===== src/rtl/casas_fill_ctrl.sv =====
// casas_fill_ctrl
//   Sequencer for the 8-slot homes ("casas") register of the Frogger datapath.
//   It generates the clear, initial-load and variable-load strobes for the register.
//   When the frog arrives, it marks that home. When the row is full, it announces
//   level completion, then clears and reloads the row for the next level.
//   The homes register contents come back in on SC_CasasCtrl_casas_InBUS.
//
// Ports
//   SC_CasasCtrl_CLOCK_50            in   clock
//   SC_CasasCtrl_RESET_InHigh        in   asynchronous reset, active-high
//   SC_CasasCtrl_start_InLow         in   level start request (sampled in IDLE)
//   SC_CasasCtrl_abort_InLow         in   abort game: CLEAR, then IDLE
//   SC_CasasCtrl_arrive_InHigh       in   one-cycle pulse, frog reached the home row
//   SC_CasasCtrl_arriveIdx_InBUS     in   slot index of the arrival
//   SC_CasasCtrl_casas_InBUS         in   current homes register contents
//   SC_CasasCtrl_clear_OutLow        out  register clear strobe
//   SC_CasasCtrl_loadInicial_OutLow  out  register initial-load strobe
//   SC_CasasCtrl_dataInicial_OutBUS  out  initial pattern (constant INIT_PATTERN)
//   SC_CasasCtrl_loadVariado_OutLow  out  register variable-load strobe
//   SC_CasasCtrl_dataVariada_OutBUS  out  variable-load data (homes plus new slot)
//   SC_CasasCtrl_homed_OutHigh       out  pulse: arrival accepted
//   SC_CasasCtrl_occupied_OutHigh    out  pulse: arrival rejected
//   SC_CasasCtrl_levelDone_OutHigh   out  high for WIN_HOLD cycles after a full row
//   SC_CasasCtrl_level_OutBUS        out  completed-level counter (wraps)
//   SC_CasasCtrl_busy_OutHigh        out  high in every state except IDLE and PLAY
module casas_fill_ctrl #(
  parameter int unsigned          DATAWIDTH    = 8,
  parameter int unsigned          IDXWIDTH     = 3,
  parameter logic [DATAWIDTH-1:0] INIT_PATTERN = '0,
  parameter logic [DATAWIDTH-1:0] FULL_MASK    = '1,
  parameter int unsigned          WIN_HOLD     = 4
) (
  input  logic                 SC_CasasCtrl_CLOCK_50,
  input  logic                 SC_CasasCtrl_RESET_InHigh,
  input  logic                 SC_CasasCtrl_start_InLow,
  input  logic                 SC_CasasCtrl_abort_InLow,
  input  logic                 SC_CasasCtrl_arrive_InHigh,
  input  logic [IDXWIDTH-1:0]  SC_CasasCtrl_arriveIdx_InBUS,
  input  logic [DATAWIDTH-1:0] SC_CasasCtrl_casas_InBUS,
  output logic                 SC_CasasCtrl_clear_OutLow,
  output logic                 SC_CasasCtrl_loadInicial_OutLow,
  output logic [DATAWIDTH-1:0] SC_CasasCtrl_dataInicial_OutBUS,
  output logic                 SC_CasasCtrl_loadVariado_OutLow,
  output logic [DATAWIDTH-1:0] SC_CasasCtrl_dataVariada_OutBUS,
  output logic                 SC_CasasCtrl_homed_OutHigh,
  output logic                 SC_CasasCtrl_occupied_OutHigh,
  output logic                 SC_CasasCtrl_levelDone_OutHigh,
  output logic [3:0]           SC_CasasCtrl_level_OutBUS,
  output logic                 SC_CasasCtrl_busy_OutHigh
);

  localparam int unsigned HOLDW = (WIN_HOLD > 1) ? $clog2(WIN_HOLD) : 1;

  typedef enum logic [2:0] {
    IDLE,
    CLEAR,
    LOAD,
    PLAY,
    WRITE,
    SETTLE,
    FULL
  } stateT;

  stateT              state;
  logic [HOLDW-1:0]   holdCnt;
  logic               abortPend;

  logic [DATAWIDTH-1:0] slotBit_c;
  logic                 idxInRange_c;
  logic                 arriveOk_c;
  logic                 rowFull_c;
  logic                 abortReq_c;

  // The initial pattern is a fixed constant, so it needs no register.
  assign SC_CasasCtrl_dataInicial_OutBUS = INIT_PATTERN;

  // An index beyond the register width shifts the bit out of range. That slot
  // then fails the mask check and is treated as occupied.
  assign slotBit_c    = DATAWIDTH'(1) << SC_CasasCtrl_arriveIdx_InBUS;
  assign idxInRange_c = (32'(SC_CasasCtrl_arriveIdx_InBUS) < DATAWIDTH);
  assign arriveOk_c   = idxInRange_c
                        && (|(slotBit_c & FULL_MASK))
                        && !(|(slotBit_c & SC_CasasCtrl_casas_InBUS));
  assign rowFull_c    = ((SC_CasasCtrl_casas_InBUS & FULL_MASK) == FULL_MASK);
  assign abortReq_c   = !SC_CasasCtrl_abort_InLow;

  // State plus registered outputs. Each output takes the value that belongs to
  // the state being entered, so it changes on the same edge as the state.
  always_ff @(posedge SC_CasasCtrl_CLOCK_50 or posedge SC_CasasCtrl_RESET_InHigh) begin
    if (SC_CasasCtrl_RESET_InHigh) begin
      state                           <= IDLE;
      holdCnt                         <= '0;
      abortPend                       <= 1'b0;
      SC_CasasCtrl_clear_OutLow       <= 1'b1;
      SC_CasasCtrl_loadInicial_OutLow <= 1'b1;
      SC_CasasCtrl_loadVariado_OutLow <= 1'b1;
      SC_CasasCtrl_dataVariada_OutBUS <= '0;
      SC_CasasCtrl_homed_OutHigh      <= 1'b0;
      SC_CasasCtrl_occupied_OutHigh   <= 1'b0;
      SC_CasasCtrl_levelDone_OutHigh  <= 1'b0;
      SC_CasasCtrl_level_OutBUS       <= 4'd0;
      SC_CasasCtrl_busy_OutHigh       <= 1'b0;
    end else begin
      // Strobes and pulses last one cycle unless the transition below re-asserts them.
      SC_CasasCtrl_clear_OutLow       <= 1'b1;
      SC_CasasCtrl_loadInicial_OutLow <= 1'b1;
      SC_CasasCtrl_loadVariado_OutLow <= 1'b1;
      SC_CasasCtrl_homed_OutHigh      <= 1'b0;
      SC_CasasCtrl_occupied_OutHigh   <= 1'b0;

      if (abortReq_c && (state != IDLE) && (state != CLEAR)) begin
        // Abort overrides any arrival and drops a pending write. The level count is kept.
        state                          <= CLEAR;
        abortPend                      <= 1'b1;
        holdCnt                        <= '0;
        SC_CasasCtrl_clear_OutLow      <= 1'b0;
        SC_CasasCtrl_levelDone_OutHigh <= 1'b0;
        SC_CasasCtrl_busy_OutHigh      <= 1'b1;
      end else begin
        case (state)
          IDLE: begin
            if (!SC_CasasCtrl_start_InLow) begin
              state                     <= CLEAR;
              abortPend                 <= 1'b0;
              SC_CasasCtrl_clear_OutLow <= 1'b0;
              SC_CasasCtrl_busy_OutHigh <= 1'b1;
            end
          end

          CLEAR: begin
            if (abortPend) begin
              state                     <= IDLE;
              abortPend                 <= 1'b0;
              SC_CasasCtrl_busy_OutHigh <= 1'b0;
            end else begin
              state                           <= LOAD;
              SC_CasasCtrl_loadInicial_OutLow <= 1'b0;
              SC_CasasCtrl_busy_OutHigh       <= 1'b1;
            end
          end

          LOAD: begin
            state                     <= PLAY;
            SC_CasasCtrl_busy_OutHigh <= 1'b0;
          end

          PLAY: begin
            if (SC_CasasCtrl_arrive_InHigh) begin
              if (arriveOk_c) begin
                // The register is stable in PLAY, so the write data can be built now.
                state                           <= WRITE;
                SC_CasasCtrl_loadVariado_OutLow <= 1'b0;
                SC_CasasCtrl_dataVariada_OutBUS <= SC_CasasCtrl_casas_InBUS | slotBit_c;
                SC_CasasCtrl_homed_OutHigh      <= 1'b1;
                SC_CasasCtrl_busy_OutHigh       <= 1'b1;
              end else begin
                SC_CasasCtrl_occupied_OutHigh   <= 1'b1;
              end
            end
          end

          WRITE: begin
            // The register captures the new data on this edge. It is visible in SETTLE.
            state <= SETTLE;
          end

          SETTLE: begin
            if (rowFull_c) begin
              state                          <= FULL;
              holdCnt                        <= HOLDW'(WIN_HOLD - 1);
              SC_CasasCtrl_level_OutBUS      <= SC_CasasCtrl_level_OutBUS + 4'd1;
              SC_CasasCtrl_levelDone_OutHigh <= 1'b1;
            end else begin
              state                          <= PLAY;
              SC_CasasCtrl_busy_OutHigh      <= 1'b0;
            end
          end

          FULL: begin
            if (holdCnt == '0) begin
              state                          <= CLEAR;
              SC_CasasCtrl_levelDone_OutHigh <= 1'b0;
              SC_CasasCtrl_clear_OutLow      <= 1'b0;
            end else begin
              holdCnt <= holdCnt - HOLDW'(1);
            end
          end

          default: begin
            state                          <= IDLE;
            abortPend                      <= 1'b0;
            SC_CasasCtrl_levelDone_OutHigh <= 1'b0;
            SC_CasasCtrl_busy_OutHigh      <= 1'b0;
          end
        endcase
      end
    end
  end

endmodule


===== config.mk =====
export PLATFORM = ihp-sg13g2
export DESIGN_NAME = casas_fill_ctrl
export DESIGN_NICKNAME = d
export VERILOG_FILES = /design/src/rtl/casas_fill_ctrl.sv
export SDC_FILE = /design/constraint.sdc
export NUM_CORES = 1
export LEC_CHECK = 0
export BUFFER_PORTS_ARGS = -buffer_cell sg13g2_buf_2
export CAP_MARGIN = 0
export CORE_AREA = 18 18 120 123
export DETAILED_ROUTE_END_ITERATION = 10
export DIE_AREA = 0 0 138 141
export GPL_ROUTABILITY_DRIVEN = 0
export PLACE_DENSITY = 0.52
export SLEW_MARGIN = 20
export SYNTH_ARGS = -nofsm -noshare
export SYNTH_HDL_FRONTEND = slang
export SYNTH_SLANG_ARGS = --single-unit
export TNS_END_PERCENT = 30

===== constraint.sdc =====
create_clock -name SC_CasasCtrl_CLOCK_50 -period 1.2 [get_ports SC_CasasCtrl_CLOCK_50]
set_input_delay 0.24 -clock SC_CasasCtrl_CLOCK_50 [delete_from_list [all_inputs] [get_ports SC_CasasCtrl_CLOCK_50]]
set_output_delay 0.24 -clock SC_CasasCtrl_CLOCK_50 [all_outputs]
set_load 0.02 [all_outputs]

==> flow_summary.ini, run 1 <==
[timing]
max_slew_margin_pct = 91.4
fin_worst_skew_ns = 0.00378
worstMarginPinSlew_ns = 0.216
slew_violations = 0
fin_crit_sh_pct = 92.4
drv_fanout = 0
hold_viol = 0
setup_viol = 0
rsz0062_at_grt = no
setup_tns_ns = 0
finalCriticalPeriod_ns = 1.11
fmaxAchievable_ghz = 0.902

[detailed_routing]
firstDrtPassIters = 4
drt.antenna.violating_nets = 0
first_iter_violations = 59
drc = 0
wl_per_cell_um = 22.1
via_per_inst = 5.30
routed_wirelength_mm = 5.21
vias = 1251

[global_routing]
grt_pass1_wl_mm = 8.14
grt_pass1_vias = 1366
grt-ovfl-total = 0
track_usage_pct = 3.79
grt_max_degree = 9
grt_antenna_before_repair = 0

[clock_network]
cts_buffers = 5
clkTransAtPathRegs_ns = 0.05
cts_max_level = 2
root_buffer = buf_4
cts_tree = done
cts_sinks = 25
clk_path_buf_depth = 2
clock_latency_ns = 0.20

[layout]
most-common-layout-cells = buf_1 (40), buf_2 (37), dfrbpq_1 (24)
n_antenna_cell = 0
drive_gt1_share_pct = 20.8
nNetsFinal = 251
regArea_um2 = 1230
layout_commonest_cell = buf_1
fillers = 718
post-route-util_pct = 31.2
syn_to_final_growth_pct = 27.7
multi_input_area_um2 = 1100

[power_and_ir_drop]
ir_worst_vdd_v = 0.00456
power_density_nw_per_um2 = 892
p_leak_nw = 458

[critical_path]
cp_max_fo = 7
crit_path_end_kind = flop
crit_slowest_cell = dfrbpq_1
path_buf_inv = 1
reg2reg_depth = 6
start_kind = flop
path_delay_family = simple AND/OR/NAND/NOR gates
crit_arrival_ns = 1.19
rrSetupSlack_ns = 0.09
slowest_delay_ns = 0.25
worst_ep_required_time_ns = 1.28
r2r-end = SC_CasasCtrl_dataVariada_OutBUS[5]$_DFFE_PP0P_
critPathKind = flop to flop
worstPathCellList = nand2_1 -> or2_1 -> nor2_1 -> and2_1 -> buf_2 -> mux2_1
rr_startpoint = state[1]$_DFFE_PP0P_

[flow_run]
drv_cap = 0

[place]
dp_hpwl_mm = 4.21
portBuffers = 34

[floorplan]
io_pins = 43
start_util_pct = 24.4
fp.coreArea_um2 = 10400
core.rowCount = 27
die-area_um2 = 19500
die_y_um = 141
nWellTaps = 0
die-width_um = 138

[synthesis]
synth_cells = 154
ys_warn_count = 1
syn_area_per_cell_um2 = 16.5
ys_seq_area_share_pct = 48.3
yosys.cell_types.count = 29
synthFlopType = dfrbpq_1
synth_area_um2 = 2540
synth-seq-cells = 25

[outcome]
status = completed

[min_path]
hold_depth = 3
min_from = SC_CasasCtrl_abort_InLow
min_path_type = input port to flop
hold_end = SC_CasasCtrl_levelDone_OutHigh$_DFFE_PP0P_
metrics by stage:
stage	cells	hold WS, ns	worst slack, ns	total power (W)	instance area [um^2]
after floorplan	161	0.262	0.0645	0.00222	2590
after global placement	227	0.270	-0.0567	0.00257	3140
after detailed placement	227	0.275	-0.0833	0.00257	3140
after CTS	235	0.243	0.0917	0.00292	3230
after global routing	236	0.249	0.00154	0.00308	3240
final	236	0.257	0.0909	0.00289	3240
repair_timing:
item / 4_1_cts / 5_1_grt
setup buffers: 0 / 1
gates resized for setup: 0 / 1
hold endpoints to repair: 0 / 0
hold buffers: 0 / 0
endpoints found under the setup margin: 0 / 8
layout make-up:
class	instances	share of cell area, %
clock buffers	5	2.24
clock inverters	3	0.504
inverters	17	2.86
multi-input cells	98	33.8
flip-flops and latches	25	37.8
tie cells	8	1.79
repair buffers	80	20.9
how the worst max path moves through the flow:
stage	start	to	slack [ns]	cells after the start
floorplan	SC_CasasCtrl_arriveIdx_InBUS[0]	SC_CasasCtrl_dataVariada_OutBUS[0]$_DFFE_PP0P_	0.06	6
global placement	SC_CasasCtrl_arriveIdx_InBUS[0]	SC_CasasCtrl_dataVariada_OutBUS[7]$_DFFE_PP0P_	-0.06	7
detailed placement	SC_CasasCtrl_arriveIdx_InBUS[0]	SC_CasasCtrl_dataVariada_OutBUS[4]$_DFFE_PP0P_	-0.08	7
CTS	state[0]$_DFFE_PP0P_	SC_CasasCtrl_dataVariada_OutBUS[7]$_DFFE_PP0P_	0.09	6
global route	state[1]$_DFFE_PP0P_	SC_CasasCtrl_dataVariada_OutBUS[0]$_DFFE_PP0P_	0.002	6
finish	state[1]$_DFFE_PP0P_	SC_CasasCtrl_dataVariada_OutBUS[5]$_DFFE_PP0P_	0.09	6
routing by layer:
layer	routed length, um	track usage, %
Metal2	2790	9.55
Metal5	0	0
Metal3	2350	6.09
Metal4	60	0
kinds of logic (layout without fill, tap and decap cells):
family,count (synthesis),in the layout,synth area share [%]
and+or+nand+nor,45,45,16.3
AOI/OAI and AO/OA,37,37,15.9
buffers and inverters,30,105,8.29
DFF,25,25,48.3
muxes,12,12,8.65
xor gates and xnor gates,4,4,2.29
other,1,8,0.286
cell usage after synthesis, types with 3 or more instances:
master    count  share of area (%)
a221oi_1      5                2.9
dfrbpq_1     25                 48
nand2_1       7                2.0
a21o_1        9                4.5
nor3_1        5                1.8
a21oi_1       6                2.1
a22oi_1       5                2.1
and2_1        3                1.1
nor2_1        8                2.3
nand4_1       3                1.3
buf_1        11                3.1
o21ai_1      12                4.3
nand3_1       4                1.4
mux2_1       11                7.9
nor2b_1       5                1.8
inv_1        17                3.6
state kept, by name, indices dropped and copies added, names as in the netlist, 2 cells and up:
register,count
holdCnt,2
SC_CasasCtrl_dataVariada_OutBUS,8
SC_CasasCtrl_level_OutBUS,4
state,3
where the power goes:
| group | switching [W] | internal (W) | total [W] |
|---|---|---|---|
| clock | 0.000187 | 0.000162 | 0.000349 |
| sequential | 0.000107 | 0.00150 | 0.00161 |
| combinational | 0.000508 | 0.000427 | 0.000935 |
worst min-delay path: stages:
cell     delay [ns]
buf_2          0.09
nand2_1        0.04
o21ai_1        0.05
Note: power is estimated with default switching activity, not from simulation.
==> inputs of run 2 (changes only) <==
CORE_AREA = 20 20 122 125   (was 18 18 120 123)
DIE_AREA = 0 0 142 145   (was 0 0 138 141)
PLACE_DENSITY = 0.49   (was 0.52)
==> run 2 against run 1 <==
Compared with the run above: core utilization shrank 0.087 points; clock-buffer cell count is the same; via count shrank 0.48%; global-route usage is essentially flat; fmax grew 2.5%; critical path depth is the same; sequential share of layout area grew 0.050 points; largest power group unchanged; clock power grew 1%; combinational power grew 2.7%; critical path type unchanged.
==> flow_summary.ini, run 2 (synthesis results as in run 1) <==
[global_routing]
track_usage_pct = 3.76
grt-ovfl-total = 0
grt_pass1_wl_mm = 8.59
grt_pass1_vias = 1374
grt_max_degree = 9
grt_antenna_before_repair = 0

[min_path]
min_from = SC_CasasCtrl_start_InLow
min_path_type = input port to flop
hold_depth = 3

[power_and_ir_drop]
ir_worst_vdd_v = 0.00562
clkPwrFrac_pct = 12.2
internal_power_w = 0.00208
p_sw_share_pct = 28.2
switchingPower_w = 0.000818
power_density_nw_per_um2 = 898
pwr-share-comb_pct = 33.1
p_leak_nw = 459
pwr-share-seq_pct = 54.8
finalPower_w = 0.00290

[layout]
most-common-layout-cells = buf_1 (39), buf_2 (36), dfrbpq_1 (25)
top_register = SC_CasasCtrl_dataVariada_OutBUS
nNetsFinal = 249
n_antenna_cell = 0
fillers = 708
layout_commonest_cell = buf_1
reg_top3 = SC_CasasCtrl_dataVariada_OutBUS (8), SC_CasasCtrl_level_OutBUS (4), state (3)
drive_gt1_share_pct = 20.9
syn_to_final_growth_pct = 27.3
largest_register_ffs = 8
post-route-util_pct = 31.1

[critical_path]
reg2reg_depth = 6
rr_startpoint = state[0]$_DFFE_PP0P_
critPathKind = flop to flop
startpoint = state[0]$_DFFE_PP0P_
worstPathCellList = buf_1 -> nand2b_1 -> buf_1 -> nor3_1 -> or2_1 -> a221oi_1
crit_arrival_ns = 1.14
cp_max_fo = 5
path_buf_inv = 2
worst_ep_required_time_ns = 1.26
path_delay_family = buffers and inverters
rrSetupSlack_ns = 0.12
slowest_delay_ns = 0.23
crit_slowest_cell = dfrbpq_1
crit_path_end_kind = flop
start_kind = flop
path_common_cell = buf_1
path_depth = 6

[floorplan]
io_pins = 43
die-width_um = 142
fp.coreArea_um2 = 10400
start_util_pct = 24.4
core.rowCount = 27
die_y_um = 145
die-area_um2 = 20600
nWellTaps = 0

[detailed_routing]
first_iter_violations = 58
wl_per_cell_um = 23.0
drc = 0
via_per_inst = 5.32
firstDrtPassIters = 4
drt.antenna.violating_nets = 0
routed_wirelength_mm = 5.39
vias = 1245

[clock_network]
clkTransAtPathRegs_ns = 0.05
cts_buffers = 5
cts_sinks = 25
cts_max_level = 2
root_buffer = buf_4
clock_latency_ns = 0.20
hold_buffers = 0
clk_path_buf_depth = 2
cts_tree = done

[outcome]
status = completed

[place]
portBuffers = 34
dp_hpwl_mm = 4.41

[timing]
finalCriticalPeriod_ns = 1.08
holdWs_ns = 0.272
hold_viol = 0
rsz0062_at_grt = no
fin_crit_sh_pct = 90.2
setup_tns_ns = 0
drv_fanout = 0
setup_viol = 0
max_slew_margin_pct = 93.1
worstMarginPinSlew_ns = 0.172
slew_violations = 0
fin_worst_skew_ns = 0.00829
fmaxAchievable_ghz = 0.924

[flow_run]
drv_cap = 0
run 2: power by group through the flow:
| stage | Clock [W] | Combinational [W] | Sequential (W) |
|---|---|---|---|
| 2_1_floorplan | 0 | 0.000551 | 0.00167 |
| 4_1_cts | 0.000371 | 0.000967 | 0.00159 |
| 6_report | 0.000353 | 0.000960 | 0.00159 |
| 5_1_grt | 0.000401 | 0.00108 | 0.00161 |
| 3_3_place_gp | 0 | 0.000956 | 0.00161 |
| 3_5_place_dp | 0 | 0.000957 | 0.00161 |
run 2: layer usage:
layer	routed length, um	share of wire (%)	GRT usage, %	vias up
Metal1	-	-	-	699
Metal2	2860	53	9.38	540
Metal3	2460	46	6.00	6
Metal4	65	1.2	0	0
Metal5	0	0	0	-
run 2: final timing paths:
path | endpoint
min in group asynchronous | SC_CasasCtrl_loadVariado_OutLow$_DFF_PP1_
max in group asynchronous | SC_CasasCtrl_level_OutBUS[1]$_DFFE_PP0P_
min | abortPend$_DFFE_PP0P_
max | holdCnt[1]$_DFFE_PP0P_
min reg2reg | SC_CasasCtrl_level_OutBUS[3]$_DFFE_PP0P_
max reg2reg | holdCnt[1]$_DFFE_PP0P_
run 2: metrics by stage:
stage / area, um^2 / worst slack [ns] / instances
after floorplan: 2590 / 0.0645 / 161
after global placement: 3130 / -0.0572 / 225
after detailed placement: 3130 / -0.0720 / 225
after CTS: 3220 / 0.0862 / 233
after global routing: 3230 / 0.00572 / 234
final: 3230 / 0.118 / 234
run 2: layout make-up:
| cell class | instances | area, um^2 | area share, % |
|---|---|---|---|
| tie cells | 8 | 58.1 | 1.80 |
| multi-input cells | 98 | 1100 | 34.2 |
| repair buffers | 78 | 662 | 20.5 |
| inverters | 17 | 92.5 | 2.86 |
| flip-flops and latches | 25 | 1220 | 37.9 |
| clock buffers | 5 | 72.6 | 2.25 |
| clock inverters | 3 | 16.3 | 0.505 |
run 2: tightest hold or removal path: stages:
cell,delay [ns]
buf_2,0.08
a21oi_1,0.07
a221oi_1,0.04
run 2: what timing repair did:
| item | 4_1_cts | 5_1_grt |
|---|---|---|
| endpoints found under the setup margin | 0 | 8 |
| gates resized for setup | 0 | 2 |
| setup buffers | 0 | 1 |
==> inputs of run 3 (changes only) <==
ABC_CLOCK_PERIOD_IN_PS = 1200   (was not set)
SETUP_SLACK_MARGIN = 0.15   (was not set)
==> run 3 against run 2 <==
Compared with the run above: total power rose by 1.8%; sequential power barely moved; sequential share of layout area is 0.95 points lower; critical path depth is 1 lower; largest power group unchanged; clock skew is 0.00059 ns lower; fmax up 3.0%; clock power down 1%; sequential cell count is the same; non-clock buffer count rose by 6.
==> flow_summary.ini, run 3 (synthesis results as in run 1) <==
[outcome]
status = completed

[power_and_ir_drop]
pwr-share-seq_pct = 54.5
ir_worst_vdd_v = 0.00777
pwr-share-comb_pct = 33.7
switchingPower_w = 0.000837
internal_power_w = 0.00212
clkPwrFrac_pct = 11.8
p_leak_nw = 454
power_density_nw_per_um2 = 888
p_sw_share_pct = 28.3

[clock_network]
cts_sinks = 25
cts_buffers = 5
root_buffer = buf_4
hold_buffers = 0
cts_tree = done
clkTransAtPathRegs_ns = 0.05
clock_latency_ns = 0.19
clk_path_buf_depth = 2
cts_max_level = 2

[critical_path]
path_common_cell = a221oi_1
crit_path_end_kind = flop
path_depth = 5
rr_startpoint = state[2]$_DFFE_PP0P_
crit_arrival_ns = 1.11
start_kind = flop
cp_max_fo = 5
crit_slowest_cell = dfrbpq_2
path_delay_family = simple AND/OR/NAND/NOR gates
worst_ep_required_time_ns = 1.26
worstPathCellList = nand3b_1 -> nor3_1 -> a221oi_1 -> or2_1 -> a221oi_1
reg2reg_depth = 5
r2r-end = holdCnt[1]$_DFFE_PP0P_
critPathKind = flop to flop
rrSetupSlack_ns = 0.15
path_buf_inv = 0
startpoint = state[2]$_DFFE_PP0P_
slowest_delay_ns = 0.22
crit_end = holdCnt[1]$_DFFE_PP0P_

[detailed_routing]
drt.antenna.violating_nets = 0
routed_wirelength_mm = 5.74
drc = 0
wl_per_cell_um = 23.9
vias = 1299
firstDrtPassIters = 4
first_iter_violations = 56
via_per_inst = 5.41

[min_path]
hold_depth = 3
min_path_type = input port to flop

[timing]
max_slew_margin_pct = 90.7
setup_tns_ns = 0
fin_crit_sh_pct = 87.6
slew_violations = 0
finalCriticalPeriod_ns = 1.05
worstMarginPinSlew_ns = 0.234
setup_viol = 0
rsz0062_at_grt = yes
hold_viol = 0
holdWs_ns = 0.266
fmaxAchievable_ghz = 0.951
drv_fanout = 0
fin_worst_skew_ns = 0.00770

[layout]
largest_register_ffs = 8
most-common-layout-cells = buf_1 (44), buf_2 (35), dfrbpq_1 (22)
reg_top3 = SC_CasasCtrl_dataVariada_OutBUS (8), SC_CasasCtrl_level_OutBUS (4), state (3)
syn_to_final_growth_pct = 31.2
layout_commonest_cell = buf_1
drive_gt1_share_pct = 22.1
top_register = SC_CasasCtrl_dataVariada_OutBUS
n_antenna_cell = 0
fillers = 707
nNetsFinal = 255

[floorplan]
start_util_pct = 24.4
die-width_um = 142
fp.coreArea_um2 = 10400
io_pins = 43
die_y_um = 145
core.rowCount = 27
nWellTaps = 0
die-area_um2 = 20600

[place]
dp_hpwl_mm = 4.51
portBuffers = 34

[global_routing]
grt_max_degree = 9
use_metal4_pct = 0
globalRoutemetal3Util_pct = 6.00
grt-ovfl-total = 0
grt_antenna_before_repair = 0
track_usage_pct = 3.87
grt_pass1_vias = 1386
globalRoute.busiestLayer = Metal2
use_metal2_pct = 9.89
grt_pass1_wl_mm = 8.96

[flow_run]
drv_cap = 0
[run 3: worst min-delay path: cells and delay by family]
kind | cells | cell delay, ns
buffers and inverters | 1 | 0.08
AOI/OAI and AO/OA | 2 | 0.11
[run 3: routing by layer]
| metal | share of wire (%) | vias up | wire length (um) |
|---|---|---|---|
| Metal1 | - | 711 | - |
| Metal4 | 1.5 | 0 | 88 |
| Metal2 | 54 | 564 | 3110 |
| Metal3 | 44 | 24 | 2530 |
| Metal5 | 0 | - | 0 |
[run 3: repair_timing]
item,in CTS,in global routing
endpoints found under the setup margin,13,17
gates resized for setup,2,6
setup buffers,7,3
pin swaps,3,7
[run 3: cell type report]
type | instances | area (um^2) | area share [%]
sequential | 25 | 1230 | 36.9
inverter | 17 | 92.5 | 2.78
tie | 8 | 58.1 | 1.74
clock inverter | 3 | 16.3 | 0.490
clock buffer | 5 | 72.6 | 2.18
multi-input combinational | 98 | 1100 | 33.1
timing repair buffer | 84 | 758 | 22.8
[run 3: through the flow]
step	cells	total power [W]	utilization, %	setup slack [ns]	area, um^2
3_3_place_gp	222	0.00258	29.9	-0.0549	3110
6_report	240	0.00296	32.1	0.149	3330
2_1_floorplan	161	0.00222	-	0.0863	2590
4_1_cts	237	0.00295	31.3	0.145	3250
5_1_grt	240	0.00312	32.1	0.0491	3330
3_5_place_dp	222	0.00258	29.9	-0.0577	3110
[run 3: worst min-delay path by stage]
| stage | from | end | slack [ns] |
|---|---|---|---|
| after floorplan | abortPend$_DFFE_PP0P_ | SC_CasasCtrl_loadInicial_OutLow$_DFF_PP1_ | 0.26 |
| after global placement | SC_CasasCtrl_level_OutBUS[3]$_DFFE_PP0P_ | SC_CasasCtrl_level_OutBUS[3]$_DFFE_PP0P_ | 0.27 |
| after detailed placement | SC_CasasCtrl_level_OutBUS[3]$_DFFE_PP0P_ | SC_CasasCtrl_level_OutBUS[3]$_DFFE_PP0P_ | 0.27 |
| after CTS | SC_CasasCtrl_start_InLow | abortPend$_DFFE_PP0P_ | 0.26 |
| after global routing | SC_CasasCtrl_start_InLow | abortPend$_DFFE_PP0P_ | 0.28 |
| final | SC_CasasCtrl_start_InLow | abortPend$_DFFE_PP0P_ | 0.27 |
[run 3: power groups by stage]
stage                     Sequential, W  Combinational, W  Clock [W]
after detailed placement        0.00162          0.000961          0
after CTS                       0.00161          0.000981   0.000361
final                           0.00161          0.000997   0.000349
after global routing            0.00163           0.00110   0.000393
after floorplan                 0.00167          0.000551          0
after global placement          0.00163          0.000952          0
